`config.mk`:
```
export PLATFORM = ihp-sg13g2
export DESIGN_NAME = aa_exists_tracker_flat
export DESIGN_NICKNAME = d
export VERILOG_FILES = /design/src/rtl/aa_tracker_pkg.sv /design/src/rtl/aa_exists_tracker_if.sv /design/src/rtl/aa_tracker_match.sv /design/src/rtl/aa_exists_tracker.sv /design/src/flat_wrapper.sv
export SDC_FILE = /design/constraint.sdc
export NUM_CORES = 1
export LEC_CHECK = 0
export BUFFER_PORTS_ARGS = -buffer_cell sg13g2_buf_2
export CAP_MARGIN = 40
export CELL_PAD_IN_SITES_DETAIL_PLACEMENT = 1
export CELL_PAD_IN_SITES_GLOBAL_PLACEMENT = 1
export CORE_MARGIN = 24
export CORE_UTILIZATION = 30
export CTS_CLUSTER_SIZE = 7
export DETAILED_ROUTE_END_ITERATION = 10
export PLACE_DENSITY_LB_ADDON = 0.1
export SYNTH_ARGS = -nofsm -noshare
export SYNTH_HDL_FRONTEND = slang
export SYNTH_SLANG_ARGS = --single-unit
```
`constraint.sdc`:
```
create_clock -name clk -period 3.75 [get_ports clk]
set_input_delay 0.1875 -clock clk [delete_from_list [all_inputs] [get_ports clk]]
set_output_delay 0.1875 -clock clk [all_outputs]
set_load 0.005 [all_outputs]
```
`src/rtl/aa_tracker_pkg.sv`:
```
// aa_tracker_pkg: shared types and helpers for the aa_exists_tracker slice.
//   op_e      request opcode (LOOKUP/INSERT/DELETE/CLEAR), 2-bit encoded
//   aa_cnt_w  occupancy counter width for a given depth (0..DEPTH inclusive)
//   aa_idx_w  entry index width for a given depth
package aa_tracker_pkg;

  typedef enum logic [1:0] {
    OP_LOOKUP = 2'd0,
    OP_INSERT = 2'd1,
    OP_DELETE = 2'd2,
    OP_CLEAR  = 2'd3
  } op_e;

  function automatic int unsigned aa_cnt_w(input int unsigned depth);
    return $clog2(depth + 1);
  endfunction

  function automatic int unsigned aa_idx_w(input int unsigned depth);
    return (depth > 1) ? $clog2(depth) : 1;
  endfunction

endpackage

```
`src/rtl/aa_exists_tracker_if.sv`:
```
// aa_exists_tracker_if: request/response bus of the associative-array tracker.
//   op_valid/op_ready/op_code/op_key/op_data  request channel (master -> slave)
//   rsp_valid/rsp_ready/rsp_hit/rsp_data/rsp_err  response channel (slave -> master)
// Modports: master (requester side), slave (tracker side).
interface aa_exists_tracker_if #(
  parameter int unsigned KEY_W  = 32,
  parameter int unsigned DATA_W = 32
);

  logic              op_valid;
  logic              op_ready;
  logic [1:0]        op_code;
  logic [KEY_W-1:0]  op_key;
  logic [DATA_W-1:0] op_data;
  logic              rsp_valid;
  logic              rsp_ready;
  logic              rsp_hit;
  logic [DATA_W-1:0] rsp_data;
  logic              rsp_err;

  modport master (
    output op_valid, op_code, op_key, op_data, rsp_ready,
    input  op_ready, rsp_valid, rsp_hit, rsp_data, rsp_err
  );

  modport slave (
    input  op_valid, op_code, op_key, op_data, rsp_ready,
    output op_ready, rsp_valid, rsp_hit, rsp_data, rsp_err
  );

endinterface

```
`src/rtl/aa_tracker_match.sv`:
```
// aa_tracker_match: combinational parallel key compare across all entries.
//   key_i        key being searched
//   keys_i       stored keys, one per entry
//   valid_i      entry valid bits
//   hit_o        some valid entry holds key_i
//   hit_idx_o    index of the matching entry (lowest, though at most one exists)
//   free_valid_o at least one entry is free
//   free_idx_o   lowest-index free entry
module aa_tracker_match
  import aa_tracker_pkg::*;
#(
  parameter int unsigned KEY_W = 32,
  parameter int unsigned DEPTH = 8,
  localparam int unsigned IDX_W = aa_idx_w(DEPTH)
) (
  input  logic [KEY_W-1:0] key_i,
  input  logic [KEY_W-1:0] keys_i [DEPTH],
  input  logic [DEPTH-1:0] valid_i,
  output logic             hit_o,
  output logic [IDX_W-1:0] hit_idx_o,
  output logic             free_valid_o,
  output logic [IDX_W-1:0] free_idx_o
);

  always_comb begin
    hit_o        = 1'b0;
    hit_idx_o    = '0;
    free_valid_o = 1'b0;
    free_idx_o   = '0;
    for (int unsigned i = 0; i < DEPTH; i++) begin
      if (!hit_o && valid_i[i] && (keys_i[i] == key_i)) begin
        hit_o     = 1'b1;
        hit_idx_o = IDX_W'(i);
      end
      if (!free_valid_o && !valid_i[i]) begin
        free_valid_o = 1'b1;
        free_idx_o   = IDX_W'(i);
      end
    end
  end

endmodule

```
`src/rtl/aa_exists_tracker.sv`:
```
// aa_exists_tracker: DEPTH-entry fully associative key/data table with
// lookup, insert, delete and clear, a single registered response slot with
// backpressure, and registered occupancy status.
//   clk, rst   clock and asynchronous active-high reset
//   bus        aa_exists_tracker_if.slave (op_* request, rsp_* response)
//   count      number of valid entries
//   full       count == DEPTH
//   empty      count == 0
// Optional macro AA_TRACKER_SVA_EN enables embedded concurrent assertions.
module aa_exists_tracker
  import aa_tracker_pkg::*;
#(
  parameter int unsigned KEY_W  = 32,
  parameter int unsigned DATA_W = 32,
  parameter int unsigned DEPTH  = 8,
  localparam int unsigned CNT_W = aa_cnt_w(DEPTH)
) (
  input  logic              clk,
  input  logic              rst,
  aa_exists_tracker_if.slave bus,
  output logic [CNT_W-1:0]  count,
  output logic              full,
  output logic              empty
);

  localparam int unsigned IDX_W = aa_idx_w(DEPTH);

  typedef struct packed {
    logic              hit;
    logic              err;
    logic [DATA_W-1:0] data;
  } rsp_t;

  logic [DEPTH-1:0]  valid_q, valid_d;
  logic [KEY_W-1:0]  key_q  [DEPTH];
  logic [DATA_W-1:0] data_q [DEPTH];
  logic [CNT_W-1:0]  count_q, count_d;
  logic              full_q, full_d;
  logic              empty_q, empty_d;
  logic              rsp_valid_q, rsp_valid_d;
  rsp_t              rsp_q, rsp_d;

  logic              hit, free_valid;
  logic [IDX_W-1:0]  hit_idx, free_idx;
  logic              accept;
  logic              op_ready;
  op_e               op;
  logic              wr_en, wr_key;
  logic [IDX_W-1:0]  wr_idx;

  assign op       = op_e'(bus.op_code);
  assign op_ready = !rsp_valid_q || bus.rsp_ready;
  assign accept   = bus.op_valid && op_ready;

  aa_tracker_match #(
    .KEY_W (KEY_W),
    .DEPTH (DEPTH)
  ) u_match (
    .key_i        (bus.op_key),
    .keys_i       (key_q),
    .valid_i      (valid_q),
    .hit_o        (hit),
    .hit_idx_o    (hit_idx),
    .free_valid_o (free_valid),
    .free_idx_o   (free_idx)
  );

  // The match runs against the current table, so an op accepted on the
  // cycle after an update already sees that update.
  always_comb begin
    valid_d     = valid_q;
    count_d     = count_q;
    rsp_d       = rsp_q;
    rsp_valid_d = rsp_valid_q && !bus.rsp_ready;
    wr_en       = 1'b0;
    wr_key      = 1'b0;
    wr_idx      = hit_idx;
    if (accept) begin
      rsp_valid_d = 1'b1;
      rsp_d.hit   = hit;
      rsp_d.err   = 1'b0;
      rsp_d.data  = hit ? data_q[hit_idx] : '0;
      unique case (op)
        OP_LOOKUP: ;
        OP_INSERT: begin
          if (hit) begin
            wr_en = 1'b1;
          end else if (free_valid) begin
            wr_en            = 1'b1;
            wr_key           = 1'b1;
            wr_idx           = free_idx;
            valid_d[free_idx] = 1'b1;
            count_d          = count_q + CNT_W'(1);
          end else begin
            rsp_d.err = 1'b1;
          end
        end
        OP_DELETE: begin
          if (hit) begin
            valid_d[hit_idx] = 1'b0;
            count_d          = count_q - CNT_W'(1);
          end
        end
        OP_CLEAR: begin
          valid_d    = '0;
          count_d    = '0;
          rsp_d.hit  = 1'b0;
          rsp_d.data = '0;
        end
      endcase
    end
    full_d  = (count_d == CNT_W'(DEPTH));
    empty_d = (count_d == '0);
  end

  always_ff @(posedge clk or posedge rst) begin
    if (rst) begin
      valid_q     <= '0;
      count_q     <= '0;
      full_q      <= 1'b0;
      empty_q     <= 1'b1;
      rsp_valid_q <= 1'b0;
      rsp_q       <= '0;
    end else begin
      valid_q     <= valid_d;
      count_q     <= count_d;
      full_q      <= full_d;
      empty_q     <= empty_d;
      rsp_valid_q <= rsp_valid_d;
      rsp_q       <= rsp_d;
    end
  end

  // Key/data storage is qualified by valid_q, so it needs no reset.
  always_ff @(posedge clk) begin
    if (wr_en) begin
      data_q[wr_idx] <= bus.op_data;
      if (wr_key) key_q[wr_idx] <= bus.op_key;
    end
  end

  assign bus.op_ready  = op_ready;
  assign bus.rsp_valid = rsp_valid_q;
  assign bus.rsp_hit   = rsp_q.hit;
  assign bus.rsp_err   = rsp_q.err;
  assign bus.rsp_data  = rsp_q.data;
  assign count         = count_q;
  assign full          = full_q;
  assign empty         = empty_q;

`ifdef AA_TRACKER_SVA_EN
  logic              dup_keys;
  logic              sh_valid_q;
  logic [KEY_W-1:0]  sh_key_q;
  logic [DATA_W-1:0] sh_data_q;
  logic              chk_q;
  logic [DATA_W-1:0] chk_data_q;

  always_comb begin
    dup_keys = 1'b0;
    for (int unsigned i = 0; i < DEPTH; i++) begin
      for (int unsigned j = i + 1; j < DEPTH; j++) begin
        if (valid_q[i] && valid_q[j] && (key_q[i] == key_q[j])) dup_keys = 1'b1;
      end
    end
  end

  // Shadow of the most recent successful INSERT; a later LOOKUP of that key
  // with no DELETE/CLEAR in between must hit with the shadowed data.
  always_ff @(posedge clk or posedge rst) begin
    if (rst) begin
      sh_valid_q <= 1'b0;
      sh_key_q   <= '0;
      sh_data_q  <= '0;
      chk_q      <= 1'b0;
      chk_data_q <= '0;
    end else begin
      chk_q      <= accept && (op == OP_LOOKUP) && sh_valid_q && (bus.op_key == sh_key_q);
      chk_data_q <= sh_data_q;
      if (accept) begin
        unique case (op)
          OP_INSERT: begin
            if (hit || free_valid) begin
              sh_valid_q <= 1'b1;
              sh_key_q   <= bus.op_key;
              sh_data_q  <= bus.op_data;
            end
          end
          OP_DELETE: if (bus.op_key == sh_key_q) sh_valid_q <= 1'b0;
          OP_CLEAR:  sh_valid_q <= 1'b0;
          OP_LOOKUP: ;
        endcase
      end
    end
  end

  a_count_max: assert property (@(posedge clk) disable iff (rst)
    count_q <= CNT_W'(DEPTH))
    else $error("aa_exists_tracker: count exceeds DEPTH");

  a_no_dup: assert property (@(posedge clk) disable iff (rst)
    !dup_keys)
    else $error("aa_exists_tracker: duplicate valid keys");

  a_rsp_stable: assert property (@(posedge clk) disable iff (rst)
    rsp_valid_q && !bus.rsp_ready |=> rsp_valid_q && $stable(rsp_q))
    else $error("aa_exists_tracker: response changed while stalled");

  a_insert_lookup: assert property (@(posedge clk) disable iff (rst)
    chk_q |-> rsp_valid_q && rsp_q.hit && (rsp_q.data == chk_data_q))
    else $error("aa_exists_tracker: lookup after insert did not hit with inserted data");

  a_err_full: assert property (@(posedge clk) disable iff (rst)
    accept |=> (rsp_q.err -> $past(full_q)))
    else $error("aa_exists_tracker: rsp_err without full at accept");
`endif

endmodule

```
`src/flat_wrapper.sv`:
```
// flat-port wrapper written by rule: the top's interface ports become plain ports
module aa_exists_tracker_flat import aa_tracker_pkg::*;
#(
  parameter int unsigned KEY_W  = 32,
  parameter int unsigned DATA_W = 32,
  parameter int unsigned DEPTH  = 8,
  localparam int unsigned CNT_W = aa_cnt_w(DEPTH)
)
  (clk, rst, count, full, empty, bus_op_valid, bus_op_code, bus_op_key, bus_op_data, bus_rsp_ready, bus_op_ready, bus_rsp_valid, bus_rsp_hit, bus_rsp_data, bus_rsp_err);
  aa_exists_tracker_if #(.KEY_W(KEY_W), .DATA_W(DATA_W)) bus_i ();
  input  logic clk;
  input  logic rst;
  output logic [CNT_W-1:0] count;
  output logic full;
  output logic empty;
  input wire logic [$bits(bus_i.op_valid)-1:0] bus_op_valid;
  input wire logic [$bits(bus_i.op_code)-1:0] bus_op_code;
  input wire logic [$bits(bus_i.op_key)-1:0] bus_op_key;
  input wire logic [$bits(bus_i.op_data)-1:0] bus_op_data;
  input wire logic [$bits(bus_i.rsp_ready)-1:0] bus_rsp_ready;
  output wire logic [$bits(bus_i.op_ready)-1:0] bus_op_ready;
  output wire logic [$bits(bus_i.rsp_valid)-1:0] bus_rsp_valid;
  output wire logic [$bits(bus_i.rsp_hit)-1:0] bus_rsp_hit;
  output wire logic [$bits(bus_i.rsp_data)-1:0] bus_rsp_data;
  output wire logic [$bits(bus_i.rsp_err)-1:0] bus_rsp_err;
  assign bus_i.op_valid = bus_op_valid;
  assign bus_i.op_code = bus_op_code;
  assign bus_i.op_key = bus_op_key;
  assign bus_i.op_data = bus_op_data;
  assign bus_i.rsp_ready = bus_rsp_ready;
  assign bus_op_ready = bus_i.op_ready;
  assign bus_rsp_valid = bus_i.rsp_valid;
  assign bus_rsp_hit = bus_i.rsp_hit;
  assign bus_rsp_data = bus_i.rsp_data;
  assign bus_rsp_err = bus_i.rsp_err;
  aa_exists_tracker #(.KEY_W(KEY_W), .DATA_W(DATA_W), .DEPTH(DEPTH)) u_core (.clk(clk), .rst(rst), .bus(bus_i), .count(count), .full(full), .empty(empty));
endmodule
```
**After elaboration in Yosys (flattened, before gate mapping)**

Memories as Yosys holds them, arrays and structs flattened.
Index checks and enable logic that the tools add are counted.

- Logic and storage cells: 164
- Bits in registers: 305
- Output and inout port bits: 42
- Bits of input ports: 70
- Memory bits (writable): 256
- Memories kept: 1

Memories:

| memory | depth | bits a word | read ports | clocked after memory_dff | write ports | RTL line | RTL |
|---|---|---|---|---|---|---|---|
| u_core.data_q | 8 | 32 | 1 | 0 | 1 | aa_exists_tracker.sv:36 | `logic [DATA_W-1:0] data_q [DEPTH];` |

- Bitwise logic cells: 4
- $lt $le $gt $ge: 6
- Add/sub/neg operators: 2
- Mux-type cells: 66
- Equal/unequal tests: 15
- Reductions and logical operators: 54

Operators with widths:

| operator | count |
|---|---|
| $bwmux W256 | 1 |
| $eq A32 B32 Y1 | 8 |
| $demux W32 S3 | 1 |
| $mux W32 | 3 |
| $mux W3 | 16 |
| $mux W1 | 34 |
| $logic_and A1 B1 Y1 | 27 |
| $mux W8 | 3 |
| $pmux W8 S3 | 1 |
| $logic_not A1 Y1 | 22 |
| $mux W4 | 4 |
| $pmux W4 S3 | 1 |
| $and A8 B8 Y8 | 1 |
| $lt A3 B4 Y1 const B | 2 |
| $not A8 Y8 | 1 |
| $or A8 B8 Y8 | 1 |
| $demux W1 S3 | 2 |
| $ge A3 B1 Y1 const B | 2 |
| $reduce_and A5 Y1 | 1 |
| $add A4 B1 Y4 const B | 1 |
| $eq A2 B2 Y1 const B | 2 |
| $eq A4 B4 Y1 const B | 1 |
| $ge A4 B4 Y1 const B | 1 |
| $logic_not A4 Y1 | 1 |
| 9 further kinds | 10 |

**Logic depth before layout (Yosys ltp)**

Gate-level depths: netlist (run 1).

- Depth in word-level cells: 41
- Gate-level depth with buffers: 17
- Gate-level depth less buffers: 10

**By module**

From an unflattened synthesis (run 1), not the netlist that was laid out.

- Cell total of the unflattened synthesis: 2108
- Area total of the unflattened synthesis: 50249.8 um^2

Modules (own cells, without submodules):

| module | cells an instance | times used | area each (um^2) | seq. area each (um^2) |
|---|---|---|---|---|
| aa_exists_tracker | 1689 | 1 | 44599.8 | 27482.7 |
| aa_tracker_match | 419 | 1 | 5650.0 | 0.0 |

**Least setup slack after synthesis (run 1)**

OpenSTA, ideal clock, no wires.

- Kind: input-to-reg
- Start: input bus_op_key[25]
- End: memory u_core.data_q[1][10]
- Data required time: 3.628 ns
- Buffers on the path: 7
- Setup time: 0.122 ns
- Cell stages on the path: 17
- Data arrival time: 1.919 ns
- Slack: 1.709 ns
- Path through: buf_8 -> xor2_1 -> nor4_1 -> nand4_1 -> or4_1 -> buf_2 -> nand4_1 -> buf_8 -> nor2b_2 -> a221oi_1 -> buf_4 -> a221oi_1 -> buf_4 -> nand2_2 -> buf_8 -> buf_16 -> mux2_1

- Longest elaborated chain between the ends: 36
- Elaborated cells between the ends (all ways): 54
- Classes of those cells: eq/ne (8); mux (24); reduce/logical (22)

RTL lines:

| item | RTL line | RTL |
|---|---|---|
| from (decl) | flat_wrapper.sv:18 | `input wire logic [$bits(bus_i.op_key)-1:0] bus_op_key;` |
| $eq A32 B32 Y1 | aa_tracker_match.sv:31 | `if (!hit_o && valid_i[i] && (keys_i[i] == key_i)) begin` |
| $logic_and A1 B1 Y1 | aa_tracker_match.sv:31 |  |
| $mux W1 | aa_tracker_match.sv:31 |  |
| $logic_not A1 Y1 | aa_tracker_match.sv:31 |  |
| $logic_and A1 B1 Y1 (2 in a row) | aa_tracker_match.sv:31 |  |
| $mux W1 | aa_tracker_match.sv:31 |  |
| $logic_not A1 Y1 | aa_tracker_match.sv:31 |  |
| $logic_and A1 B1 Y1 (2 in a row) | aa_tracker_match.sv:31 |  |
| [17 not listed] | - |  |
| $logic_not A1 Y1 | aa_tracker_match.sv:31 |  |
| $logic_and A1 B1 Y1 (2 in a row) | aa_tracker_match.sv:31 |  |
| $mux W1 | aa_tracker_match.sv:31 |  |
| $mux W1 | aa_exists_tracker.sv:86 | `if (hit) begin` |
| $mux W1 | aa_exists_tracker.sv:83 | `unique case (op)` |
| $mux W1 | aa_exists_tracker.sv:78 | `if (accept) begin` |
| $mux W1 | aa_exists_tracker.sv:136 | `if (wr_en) begin` |
| $mux W1 (not written as such) | aa_exists_tracker.sv:137 | `data_q[wr_idx] <= bus.op_data;` |
| to (decl) | aa_exists_tracker.sv:36 |  |

Several ways; a longest one is shown, not always the timed one.

**Final worst setup path (run 1)**

- Start: input bus_op_key[3]
- End: register u_core.key_q[14] in the netlist's numbering

- Longest elaborated chain between the ends: 41
- Elaborated cells between the ends (all ways): 63
- Classes of those cells: order compare (2); eq/ne (8); mux (28); bitwise (1); reduce/logical (24)

RTL lines:

| item | RTL line | RTL |
|---|---|---|
| $eq A32 B32 Y1 | aa_tracker_match.sv:31 |  |
| $logic_and A1 B1 Y1 | aa_tracker_match.sv:31 |  |
| $mux W1 | aa_tracker_match.sv:31 |  |
| $logic_not A1 Y1 | aa_tracker_match.sv:31 |  |
| $logic_and A1 B1 Y1 (2 in a row) | aa_tracker_match.sv:31 |  |
| $mux W1 | aa_tracker_match.sv:31 |  |
| $logic_not A1 Y1 | aa_tracker_match.sv:31 |  |
| $logic_and A1 B1 Y1 (2 in a row) | aa_tracker_match.sv:31 |  |
| [23 not listed] | - |  |
| $mux W3 | aa_exists_tracker.sv:83 |  |
| $mux W3 | aa_exists_tracker.sv:78 |  |
| $not A3 Y4 (not written as such) | aa_exists_tracker.sv:138 | `if (wr_key) key_q[wr_idx] <= bus.op_key;` |
| $ge A4 B4 Y1 (not written as such) or $lt A4 B1 Y1 (tied branches) | aa_exists_tracker.sv:138 |  |
| $logic_and A1 B1 Y1 (not written as such) | aa_exists_tracker.sv:138 |  |
| $mux W32 (not written as such) | aa_exists_tracker.sv:138 |  |
| $demux W32 S3 | aa_exists_tracker.sv:138 |  |
| $bwmux W256 | aa_exists_tracker.sv:138 |  |
| to (signal, indexed assignment) | aa_exists_tracker.sv:138 |  |
| to (decl) | aa_exists_tracker.sv:35 | `logic [KEY_W-1:0] key_q [DEPTH];` |

Several ways; a longest one is shown, not always the timed one.
A chain may end at the register's enable or synchronous reset.

==> flow_summary.yaml, run 1 <==
outcome:
  status: "finished, violations left"
  violations: "fanout limit"
sta:
  setup_viol: 0
  fin_skew_ns: 0.02180
  slew_violations: 0
  finalCriticalPeriod_ns: 3.337
  layout_setup_ws_ns: 0.4126
  worstMarginPinSlew_ns: 0.5449
  rsz0062_at_grt: "no"
  maxSlewHeadroom_pct: 78.27
  fin_crit_sh_pct: 89.00
  fmax_mhz: 299.6
  drv_fanout: 1
  setup_tns_ns: 0
  final_hold_viol_count: 0
power:
  p_clk_share_pct: 39.2
  pwr-share-seq_pct: 54.5
  sw_frac_of_total_pct: 16.64
  leakage_nw: 7023
  p_switching_w: 0.002748
  powerDensity_nw_per_um2: 281.0
  pwr-share-comb_pct: 6.3
  vdd_drop_max_uv: 4012
  internal-power_w: 0.01376
  power.total_w: 0.01651
floorplanning:
  die_width_um: 459.6
  rows: 108
  taps: 0
  coreArea_um2: 167900
  die_height_um: 459.6
  ioPinCount: 112
  start_util_pct: 30.26
  die-area_um2: 211200
job:
  drv_cap: 0
global_routing:
  grt_util_all_layers_pct: 6.729
  grt_antenna_before_repair: 0
  grt_pass1_vias: 18790
  grt_max_degree: 17
  grt_pass1_wl_um: 157700
  globalRouteOverflowTotal: 0
synthesis:
  ys.flop_type: "dfrbpq_1"
  synth.cell_area_um2: 50820
  ys_types: 38
  synth_cells: 2035
  yosysSeqAreaShare_pct: 54.08
  synth_seq_cells: 561
  avgSynthCellArea_um2: 24.97
  ys_warn_count: 1
drt:
  first_pass_iters: 4
  wl_metal2_um: 56320
  metal3_length_um: 52580
  wl_metal4_um: 517
  via_count: 16280
  ant_nets: 0
  dr.first_iter.drc_count: 479
  via_per_inst: 5.859
  drc: 0
  routed_wl_um: 109400
  wl_per_cell_um: 39.39
clock_tree:
  clk_latency_ns: 0.36
  cts_buffer_depth: 3
  clkTransAtPathRegs_ns: 0.02
  cts_tree: "done"
  cts_made_buffers: 98
  ctsResizeCount: 0
  cts_sinks: 561
  cts_root_buffer: "buf_16"
  cts.htree.levels: 4
  cts_setup_buffers: 0
worst_setup_path:
  critPathMaxFanout: 8
  rr_startpoint: "u_core.key_q[122]$_DFFE_PP_"
  worstSetupStartpoint: "bus_op_key[3]"
  cp-endpoint: "u_core.key_q[14]$_DFFE_PP_"
  worstSetupPathType: "in2reg"
  r2r-end: "u_core.bus.rsp_data[8]$_DFFE_PP0P_"
  critPathRequiredTime_ns: 3.98
  worstPathArrival_ns: 3.56
  endpoint_kind: "flop"
  reg2reg_depth: 14
  start_kind: "input pin"
  r2r_setup_slack_ns: 0.59
place:
  placed_area_um2: 53380
  io_buffers: 111
  pre_cts_slack_ns: 0.1786
  hpwlAfterDp_um: 84140
  gp_congestion: 0.4611
final_layout:
  layout_common_cells: "561 x dfrbpq_1, 512 x mux2_1, 512 x tiehi"
  nets: 2833
  antenna_cells: 0
  area_growth_pct: 15.61
  drive_gt1_share_pct: 11.45
  final_common_cell: "dfrbpq_1"
  final_core_util_pct: 34.99
  design_area_um2: 58760
worst_hold_path:
  hp-class: "in2reg"
[critical path, stage by stage]
cell and delay [ns]:
dlygate4sd3_1 0.34, buf_2 0.11, buf_1 0.17, buf_1 0.28
xnor2_1 0.17, nand3_1 0.11, nor4_1 0.31, nand4_1 0.36
nand4_1 0.20, buf_1 0.21, nor2_1 0.07, nor2_1 0.06
and2_1 0.15, nand2_1 0.40, buf_2 0.28, mux2_1 0.17
[cell usage after synthesis (19+ instances only)]
| cell type | instances | area, µm² |
|---|---|---|
| buf_8 | 78 | 1840 |
| a22oi_1 | 33 | 358.0 |
| nand2_1 | 38 | 275.8 |
| o21ai_1 | 57 | 517.1 |
| buf_16 | 20 | 907.2 |
| mux4_1 | 64 | 2439 |
| xnor2_1 | 164 | 2380 |
| nand4_1 | 54 | 587.9 |
| nand3_1 | 21 | 190.5 |
| nand2b_1 | 34 | 308.4 |
| buf_1 | 55 | 399.2 |
| buf_4 | 50 | 725.8 |
| nor2_1 | 30 | 217.7 |
| nor4_1 | 25 | 272.2 |
| a21oi_1 | 19 | 172.4 |
| dfrbpq_1 | 561 | 27480 |
| mux2_1 | 512 | 9290 |
| xor2_1 | 79 | 1147 |
| inv_1 | 46 | 250.4 |
[final cells by class]
| type | count | area, µm² |
|---|---|---|
| Clock buffer | 114 | 5171 |
| Clock inverter | 1 | 5.443 |
| Fill cell | 11010 | 109200 |
| Inverter | 46 | 250.4 |
| Multi-Input combinational cell | 1207 | 19060 |
| Sequential cell | 561 | 27480 |
| Tie cell | 512 | 3716 |
| Timing Repair Buffer | 337 | 3074 |
[logic make-up (layout without fill, tap and decap cells)]
group	after synthesis	count (layout)	share of synthesized area [%]
AOI/OAI and AO/OA	118	118	2.304
and+or+nand+nor	270	270	5.173
other	1	512	0.01428
DFF	561	561	54.08
buffers and inverters	266	498	8.415
muxes	576	576	23.08
xor gates and xnor gates	243	243	6.940
[layer usage]
layer	global-route usage, %	part of all wire [%]
Metal5	0	0
Metal4	0.007885	0.47
Metal3	11.90	48
Metal2	15.28	51
[worst min-delay path by stage]
| stage | slack [ns] | cells past startpoint | end | startpoint |
|---|---|---|---|---|
| 2_1_floorplan | 0.27 | 2 | u_core.bus.rsp_err$_DFFE_PP0P_ | u_core.bus.rsp_err$_DFFE_PP0P_ |
| 3_3_place_gp | 0.31 | 1 | u_core.data_q[1][5]$_DFFE_PP_ | u_core.data_q[1][5]$_DFFE_PP_ |
| 3_5_place_dp | 0.31 | 1 | u_core.data_q[2][1]$_DFFE_PP_ | u_core.data_q[2][1]$_DFFE_PP_ |
| 4_1_cts | 0.003 | 2 | u_core.key_q[195]$_DFFE_PP_ | bus_op_key[3] |
| 5_1_grt | 0.004 | 2 | u_core.key_q[112]$_DFFE_PP_ | bus_op_key[16] |
| 6_report | 0.10 | 2 | u_core.data_q[3][12]$_DFFE_PP_ | bus_op_data[12] |
[state kept, by name (all words and copies together), names as in the netlist]
name and count:
u_core.count 4, u_core.empty 1, u_core.bus.rsp_hit 1, u_core.bus.rsp_err 1
u_core.valid_q 8, u_core.bus.rsp_valid 1, u_core.key_q 256, u_core.full 1
u_core.data_q 256, u_core.bus.rsp_data 32
[repair_timing]
item / CTS / global route
hold buffers: 7 / 5
setup endpoints to repair: 0 / 0
endpoints found under the hold margin: 9 / 10
[power groups by stage]
stage	clock, W	sequential (W)	combinational [W]
global placement	0	0.00905	0.00104
floorplan	0	0.00899	0.000848
detailed placement	0	0.00907	0.00105
finish	0.00647	0.00900	0.00105
CTS	0.00657	0.00900	0.00106
global route	0.00681	0.00904	0.00117
[metrics by stage]
step,hold WS (ns),cells
after floorplan,0.2702,2546
after global placement,0.3081,2651
after detailed placement,0.3101,2651
after CTS,0.002856,2773
after global routing,0.004376,2778
final,0.1040,2778
No activity file was read; power rests on OpenSTA's default activity.
==> run 2, diff against run 1 <==
--- a/config.mk
+++ b/config.mk
@@ -5,6 +5,7 @@
 export SDC_FILE = /design/constraint.sdc
 export NUM_CORES = 1
 export LEC_CHECK = 0
+export ABC_AREA = 1
 export BUFFER_PORTS_ARGS = -buffer_cell sg13g2_buf_2
 export CAP_MARGIN = 40
 export CELL_PAD_IN_SITES_DETAIL_PLACEMENT = 1
==> run 2 against run 1 <==
The run still ends with fanout limit unresolved; sequential cell count unchanged; combinational power about the same; first-iteration DRC count increased by 110%; non-clock buffer count increased by 196; hold slack improved by 0.014 ns; die area increased by 12%; wire length increased by 49%; total power decreased by 1.8%; sequential power decreased by 4.1%; setup slack improved by 0.066 ns; maximum frequency increased by 2.0%; largest cell class unchanged; largest power group unchanged; highest routed layer is now Metal5.
==> flow_summary.yaml, run 2 <==
sta:
  hold-worst-slack_ns: 0.1180
  fmax_mhz: 305.7
  worstMarginPinSlew_ns: 0.4494
  finalCriticalPeriod_ns: 3.271
  drv_fanout: 1
  rsz0062_at_grt: "no"
  setup_tns_ns: 0
  fin_skew_ns: 0.01237
  final_hold_viol_count: 0
  fin_crit_sh_pct: 87.24
  setup_viol: 0
  maxSlewHeadroom_pct: 82.08
  slew_violations: 0
job:
  drv_cap: 0
floorplanning:
  rows: 115
  die-area_um2: 237000
  die_width_um: 486.9
  ioPinCount: 112
  start_util_pct: 30.30
  taps: 0
  coreArea_um2: 190700
  die_height_um: 486.9
synthesis:
  synth_cells: 3848
  synth_common_cells: "1112 x nand2_1, 568 x o21ai_1, 561 x dfrbpq_1, 320 x nand3_1, 218 x nor2_1"
  ys_warn_count: 1
  avgSynthCellArea_um2: 15.02
  yosysSeqAreaShare_pct: 47.57
  synth.cell_area_um2: 57780
  synth_seq_cells: 561
  synth_top_cell_by_area: "dfrbpq_1"
  synth.top_cell.area_share_pct: 47.57
  ys.flop_type: "dfrbpq_1"
  synth.most_common_cell: "nand2_1"
  ys_types: 37
  yosys-top-cells-area: "dfrbpq_1 48%, nand2_1 14%, o21ai_1 8.9%"
drt:
  highest_layer: "Metal5"
  wl_metal2_um: 76660
  ant_nets: 0
  first_pass_iters: 5
  dr.first_iter.drc_count: 1024
  drc: 0
  wl_metal4_um: 1689
  routed_wl_um: 162700
  metal3_length_um: 84320
  via_per_inst: 5.714
  wl_per_cell_um: 34.44
  via_count: 27000
worst_setup_path:
  critPathMaxFanout: 8
  endpoint_kind: "flop"
  r2r_setup_slack_ns: 0.48
  cpMaxStageDelayCell: "xnor2_1"
  reg2reg_depth: 19
  max_stage_delay_ns: 0.37
  rr_startpoint: "u_core.key_q[46]$_DFFE_PP_"
  worstSetupPathType: "reg2reg"
  crit_family: "simple AND/OR/NAND/NOR gates"
  worstPathArrival_ns: 3.51
  critPathRequiredTime_ns: 3.99
  r2r-end: "u_core.bus.rsp_data[6]$_DFFE_PP0P_"
  worstPathCellList: "xnor2_1 > nand3_1 > nor4_1 > nand4_1 > nor2b_1 > inv_1 > nor3_1 > nor2b_1 > nand2_1 > buf_2 > buf_1 > buf_1 > buf_1 > nand2_1 > nand2_1 > nand2_1 > nand3_1 > nand3_1 > nand2_1"
  critPathMostFrequentCell: "nand2_1"
  critical_path_buf_inv_count: 5
  start_kind: "flop"
clock_tree:
  clkTransAtPathRegs_ns: 0.03
  cts.htree.levels: 4
  cts_tree: "done"
  cts_setup_buffers: 0
  cts_sinks: 561
  cts_root_buffer: "buf_16"
  cts_made_buffers: 98
  ctsResizeCount: 0
  cts_buffer_depth: 3
  clk_latency_ns: 0.36
worst_hold_path:
  holdPathStages: 3
  hp-class: "in2reg"
  worstHoldStart: "bus_op_key[1]"
  hold_path_end: "u_core.key_q[129]$_DFFE_PP_"
outcome:
  status: "finished, violations left"
  violations: "fanout limit"
final_layout:
  drive_gt1_share_pct: 11.41
  final_common_cell: "nand2_1"
  layout_common_cells: "1112 x nand2_1, 568 x o21ai_1, 561 x dfrbpq_1"
  multi_input_area_um2: 24020
  nets: 4780
  antenna_cells: 0
  nFillCells: 13860
  regArea_um2: 27480
  area_growth_pct: 15.41
power:
  leakage_nw: 7653
  vdd_drop_max_uv: 8111
  powerDensity_nw_per_um2: 243.2
place:
  gp_congestion: 0.4848
  hpwlAfterDp_um: 128800
  io_buffers: 111
global_routing:
  grt_pass1_vias: 29400
  grt_antenna_before_repair: 0
  grt_util_all_layers_pct: 8.882
  grt_pass1_wl_um: 234100
  grt_max_degree: 17
  globalRouteOverflowTotal: 0
## run 2: changes by cell type in the layout (fill, tap and decap cells not counted), moves of 31 or more
cell	change
xnor2_1	-99
buf_4	+31
nand2_1	+1074
xor2_1	-63
nand3_1	+299
mux4_1	-64
o21ai_1	+511
buf_1	+146
nor3_1	+42
nor2_1	+188
mux2_1	-511
nand2_2	+119
nor2b_1	+37
inv_1	+132
## run 2: report_power, final
group	internal, W	switching (W)
sequential	0.00849	0.000143
combinational	0.000350	0.000687
clock	0.00440	0.00214
total	0.0132	0.00297
## run 2: layer usage
layer	GRT usage (%)	vias to the layer above
Metal3	16.89	194
Metal1	-	14210
Metal2	18.67	12590
Metal5	0	-
Metal4	0.04378	8
## run 2: worst min-delay path, delay by kind of cell
kind            cells  cell delay (ns)
compound gates      1             0.08
buf+inv             2             0.16
## run 2: layout make-up
class	count	share of cell area (%)
Clock buffer	114	7.754
Clock inverter	1	0.008163
Inverter	209	2.019
Multi-Input combinational cell	2795	36.02
Sequential cell	561	41.21
Tie cell	512	5.572
Timing Repair Buffer	533	7.414
## run 2: metrics by stage
stage | worst slack, ns | power, W | util [%] | instances | area [µm²]
6_report | 0.4786 | 0.01622 | 34.97 | 4725 | 66680
2_1_floorplan | 1.692 | 0.009372 | - | 4359 | 61490
3_3_place_gp | 0.2912 | 0.009728 | 32.20 | 4604 | 61410
4_1_cts | 0.5039 | 0.01630 | 34.97 | 4725 | 66680
5_1_grt | 0.1551 | 0.01670 | 34.97 | 4725 | 66680
3_5_place_dp | 0.2712 | 0.009732 | 32.20 | 4604 | 61410
## run 2: kinds of logic after synthesis
kind of cell | count (synthesis) | share of synthesized area, %
other cells | 1 | 0.01256
compound gates | 624 | 9.910
flops | 561 | 47.57
simple gates | 2089 | 29.59
buf+inv | 491 | 10.85
xor+xnor | 81 | 2.035
mux | 1 | 0.03140
## run 2: worst max-delay path by stage
stage | slack [ns] | start | cells after the start | to
after floorplan | 1.69 | bus_op_key[20] | 21 | u_core.data_q[2][0]$_DFFE_PP_
after global placement | 0.29 | bus_op_key[14] | 20 | u_core.bus.rsp_data[6]$_DFFE_PP0P_
after detailed placement | 0.27 | bus_op_key[14] | 21 | u_core.bus.rsp_data[6]$_DFFE_PP0P_
after CTS | 0.50 | u_core.key_q[46]$_DFFE_PP_ | 19 | u_core.bus.rsp_data[6]$_DFFE_PP0P_
after global routing | 0.16 | u_core.key_q[46]$_DFFE_PP_ | 19 | u_core.bus.rsp_data[31]$_DFFE_PP0P_
final | 0.48 | u_core.key_q[46]$_DFFE_PP_ | 19 | u_core.bus.rsp_data[6]$_DFFE_PP0P_
## run 2: timing repair
| item | CTS | global route |
|---|---|---|
| hold buffers | 6 | 0 |
| endpoints found under the hold margin | 23 | 0 |
| setup endpoints to repair | 0 | 0 |
==> run 3, diff against run 2 <==
--- a/config.mk
+++ b/config.mk
@@ -8,13 +8,10 @@
 export ABC_AREA = 1
 export BUFFER_PORTS_ARGS = -buffer_cell sg13g2_buf_2
 export CAP_MARGIN = 40
-export CELL_PAD_IN_SITES_DETAIL_PLACEMENT = 1
-export CELL_PAD_IN_SITES_GLOBAL_PLACEMENT = 1
 export CORE_MARGIN = 24
 export CORE_UTILIZATION = 30
 export CTS_CLUSTER_SIZE = 7
 export DETAILED_ROUTE_END_ITERATION = 10
-export PLACE_DENSITY_LB_ADDON = 0.1
 export SYNTH_ARGS = -nofsm -noshare
 export SYNTH_HDL_FRONTEND = slang
 export SYNTH_SLANG_ARGS = --single-unit
==> run 3 against run 2 <==
The run still ends with fanout limit unresolved; count of clock-buffer cells in the layout is 1 lower; wire length is 14% lower; global-route usage is 1.4 points lower; final cell count is 0.72% lower; critical path type unchanged; critical endpoint is now u_core.key_q[107]$_DFFE_PP_.
==> flow_summary.yaml, run 3 (same netlist as run 2, synthesis figures left out) <==
sta:
  setup_tns_ns: 0
  fin_skew_ns: 0.02692
  fin_crit_sh_pct: 84.26
  drv_fanout: 1
  slew_violations: 0
  fmax_mhz: 316.5
  maxSlewHeadroom_pct: 77.58
  rsz0062_at_grt: "no"
  worstMarginPinSlew_ns: 0.5620
  final_hold_viol_count: 0
  setup_viol: 0
  finalCriticalPeriod_ns: 3.160
final_layout:
  antenna_cells: 0
  area_growth_pct: 13.89
  final_cells: 4691
  drive_gt1_share_pct: 9.891
  final_common_cell: "nand2_1"
  nFillCells: 12400
  layout_common_cells: "1112 x nand2_1, 568 x o21ai_1, 561 x dfrbpq_1"
  nets: 4746
global_routing:
  grt_antenna_before_repair: 1
  globalRouteOverflowTotal: 0
  use_metal4_pct: 0.3730
  grt_max_degree: 17
  grt_pass1_vias: 27740
  grt_util_all_layers_pct: 7.501
  use_metal3_pct: 12.67
  grt.busiest_layer: "Metal2"
  grt_util_metal2_pct: 17.39
  grt_pass1_wl_um: 204500
drt:
  dr.first_iter.drc_count: 1587
  wl_per_cell_um: 29.75
  drc: 0
  ant_nets: 0
  routed_wl_um: 139500
  via_count: 27980
  via_per_inst: 5.965
  first_pass_iters: 5
clock_tree:
  clkTransAtPathRegs_ns: 0.03
  cts_sinks: 561
  clk_latency_ns: 0.36
  cts_buffer_depth: 3
  cts_root_buffer: "buf_16"
  cts_made_buffers: 98
  cts_setup_buffers: 0
  cts.htree.levels: 4
  cts_tree: "done"
worst_setup_path:
  worstPathArrival_ns: 3.37
  critPathMaxFanout: 8
  critPathRequiredTime_ns: 3.96
  cpMaxStageDelayCell: "nand3_1"
  start_kind: "flop"
  reg2reg_depth: 16
  worstPathCellList: "xnor2_1 > nand3b_1 > nor2_1 > nand2_1 > nor2_1 > nand3_1 > nand3_1 > inv_1 > a21oi_1 > nor2b_1 > nand2_1 > nor2_1 > nand3_1 > buf_4 > buf_1 > o21ai_1"
  endpoint_kind: "flop"
  max_stage_delay_ns: 0.58
  worstSetupPathType: "reg2reg"
floorplanning:
  die_height_um: 486.9
  coreArea_um2: 190700
  rows: 115
  die-area_um2: 237000
  die_width_um: 486.9
  start_util_pct: 30.30
  taps: 0
  ioPinCount: 112
power:
  powerDensity_nw_per_um2: 244.2
  p_switching_w: 0.002866
  internal-power_w: 0.01320
  pwr-share-comb_pct: 6.2
  pwr-share-seq_pct: 53.7
  p_clk_share_pct: 40.0
  vdd_drop_max_uv: 12680
  power.total_w: 0.01607
  leakage_nw: 8101
  sw_frac_of_total_pct: 17.83
job:
  drv_cap: 0
outcome:
  status: "finished, violations left"
  violations: "fanout limit"
worst_hold_path:
  hp-class: "in2reg"
  holdPathStages: 3
place:
  hpwlAfterDp_um: 108800
  io_buffers: 111
  dpl.cell_count: 4574
  gp_congestion: 0.4962
run 3: changes by cell type in the layout (fill, tap and decap cells not counted), sizes merged:
cell	change
buf	-31
dlygate4sd3	-4
inv	+1
run 3: metrics by stage:
stage                     instance area (µm²)  worst slack [ns]  util [%]  hold WS [ns]
after floorplan                         61490             1.692         -        0.2667
after global placement                  60630            0.2508     31.79        0.2768
after detailed placement                60630            0.2830     31.79        0.2811
after CTS                               65810            0.6071     34.51       0.03453
after global routing                    65810            0.3559     34.51       0.04257
final                                   65810            0.5904     34.51        0.1194
run 3: final cells by class:
class                           instances  area [µm²]  area share, %
Multi-Input combinational cell       2795       24020          36.50
Inverter                              209        1346          2.046
Clock inverter                          2       18.14        0.02757
Clock buffer                          113        5126          7.789
Tie cell                              512        3716          5.647
Timing Repair Buffer                  499        4099          6.228
Sequential cell                       561       27480          41.76
run 3: what timing repair did:
item	in CTS	in global routing
resized for setup	0	0
hold buffers	2	0
hold endpoints to repair	1	0
run 3: worst max-delay path, delay by kind of cell (launching register included):
family	cells	cell delay [ns]
AND/OR/NAND/NOR	10	2.02
buffers and inverters	3	0.42
XOR/XNOR	1	0.21
flip-flops	1	0.20
AO/OA/AOI/OAI	2	0.17
run 3: worst paths after layout:
kind | slack, ns | to | startpoint
max in group asynchronous | 2.69 | u_core.bus.rsp_data[23]$_DFFE_PP0P_ | rst
setup / recovery | 0.59 | u_core.key_q[107]$_DFFE_PP_ | u_core.key_q[177]$_DFFE_PP_
setup reg to reg | 0.59 | u_core.key_q[107]$_DFFE_PP_ | u_core.key_q[177]$_DFFE_PP_
hold / removal | 0.12 | u_core.key_q[55]$_DFFE_PP_ | bus_op_key[23]
min in group asynchronous | 0.20 | u_core.bus.rsp_valid$_DFF_PP0_ | rst
hold reg to reg | 0.29 | u_core.key_q[48]$_DFFE_PP_ | u_core.key_q[48]$_DFFE_PP_
run 3: power groups by stage:
| stage | Clock (W) | Combinational, W | Sequential (W) |
|---|---|---|---|
| floorplan | 0 | 0.000741 | 0.00863 |
| global route | 0.00670 | 0.00112 | 0.00865 |
| detailed placement | 0 | 0.000980 | 0.00870 |
| CTS | 0.00646 | 0.000988 | 0.00863 |
| global placement | 0 | 0.000968 | 0.00869 |
| finish | 0.00644 | 0.00100 | 0.00863 |
run 3: routing by layer:
metal / up-vias / part of all wire [%] / wire length, µm
Metal3: 870 / 46 / 63890
Metal1: 14130 / - / -
Metal5: - / 0.17 / 233
Metal4: 18 / 5.5 / 7632
Metal2: 12960 / 49 / 67790
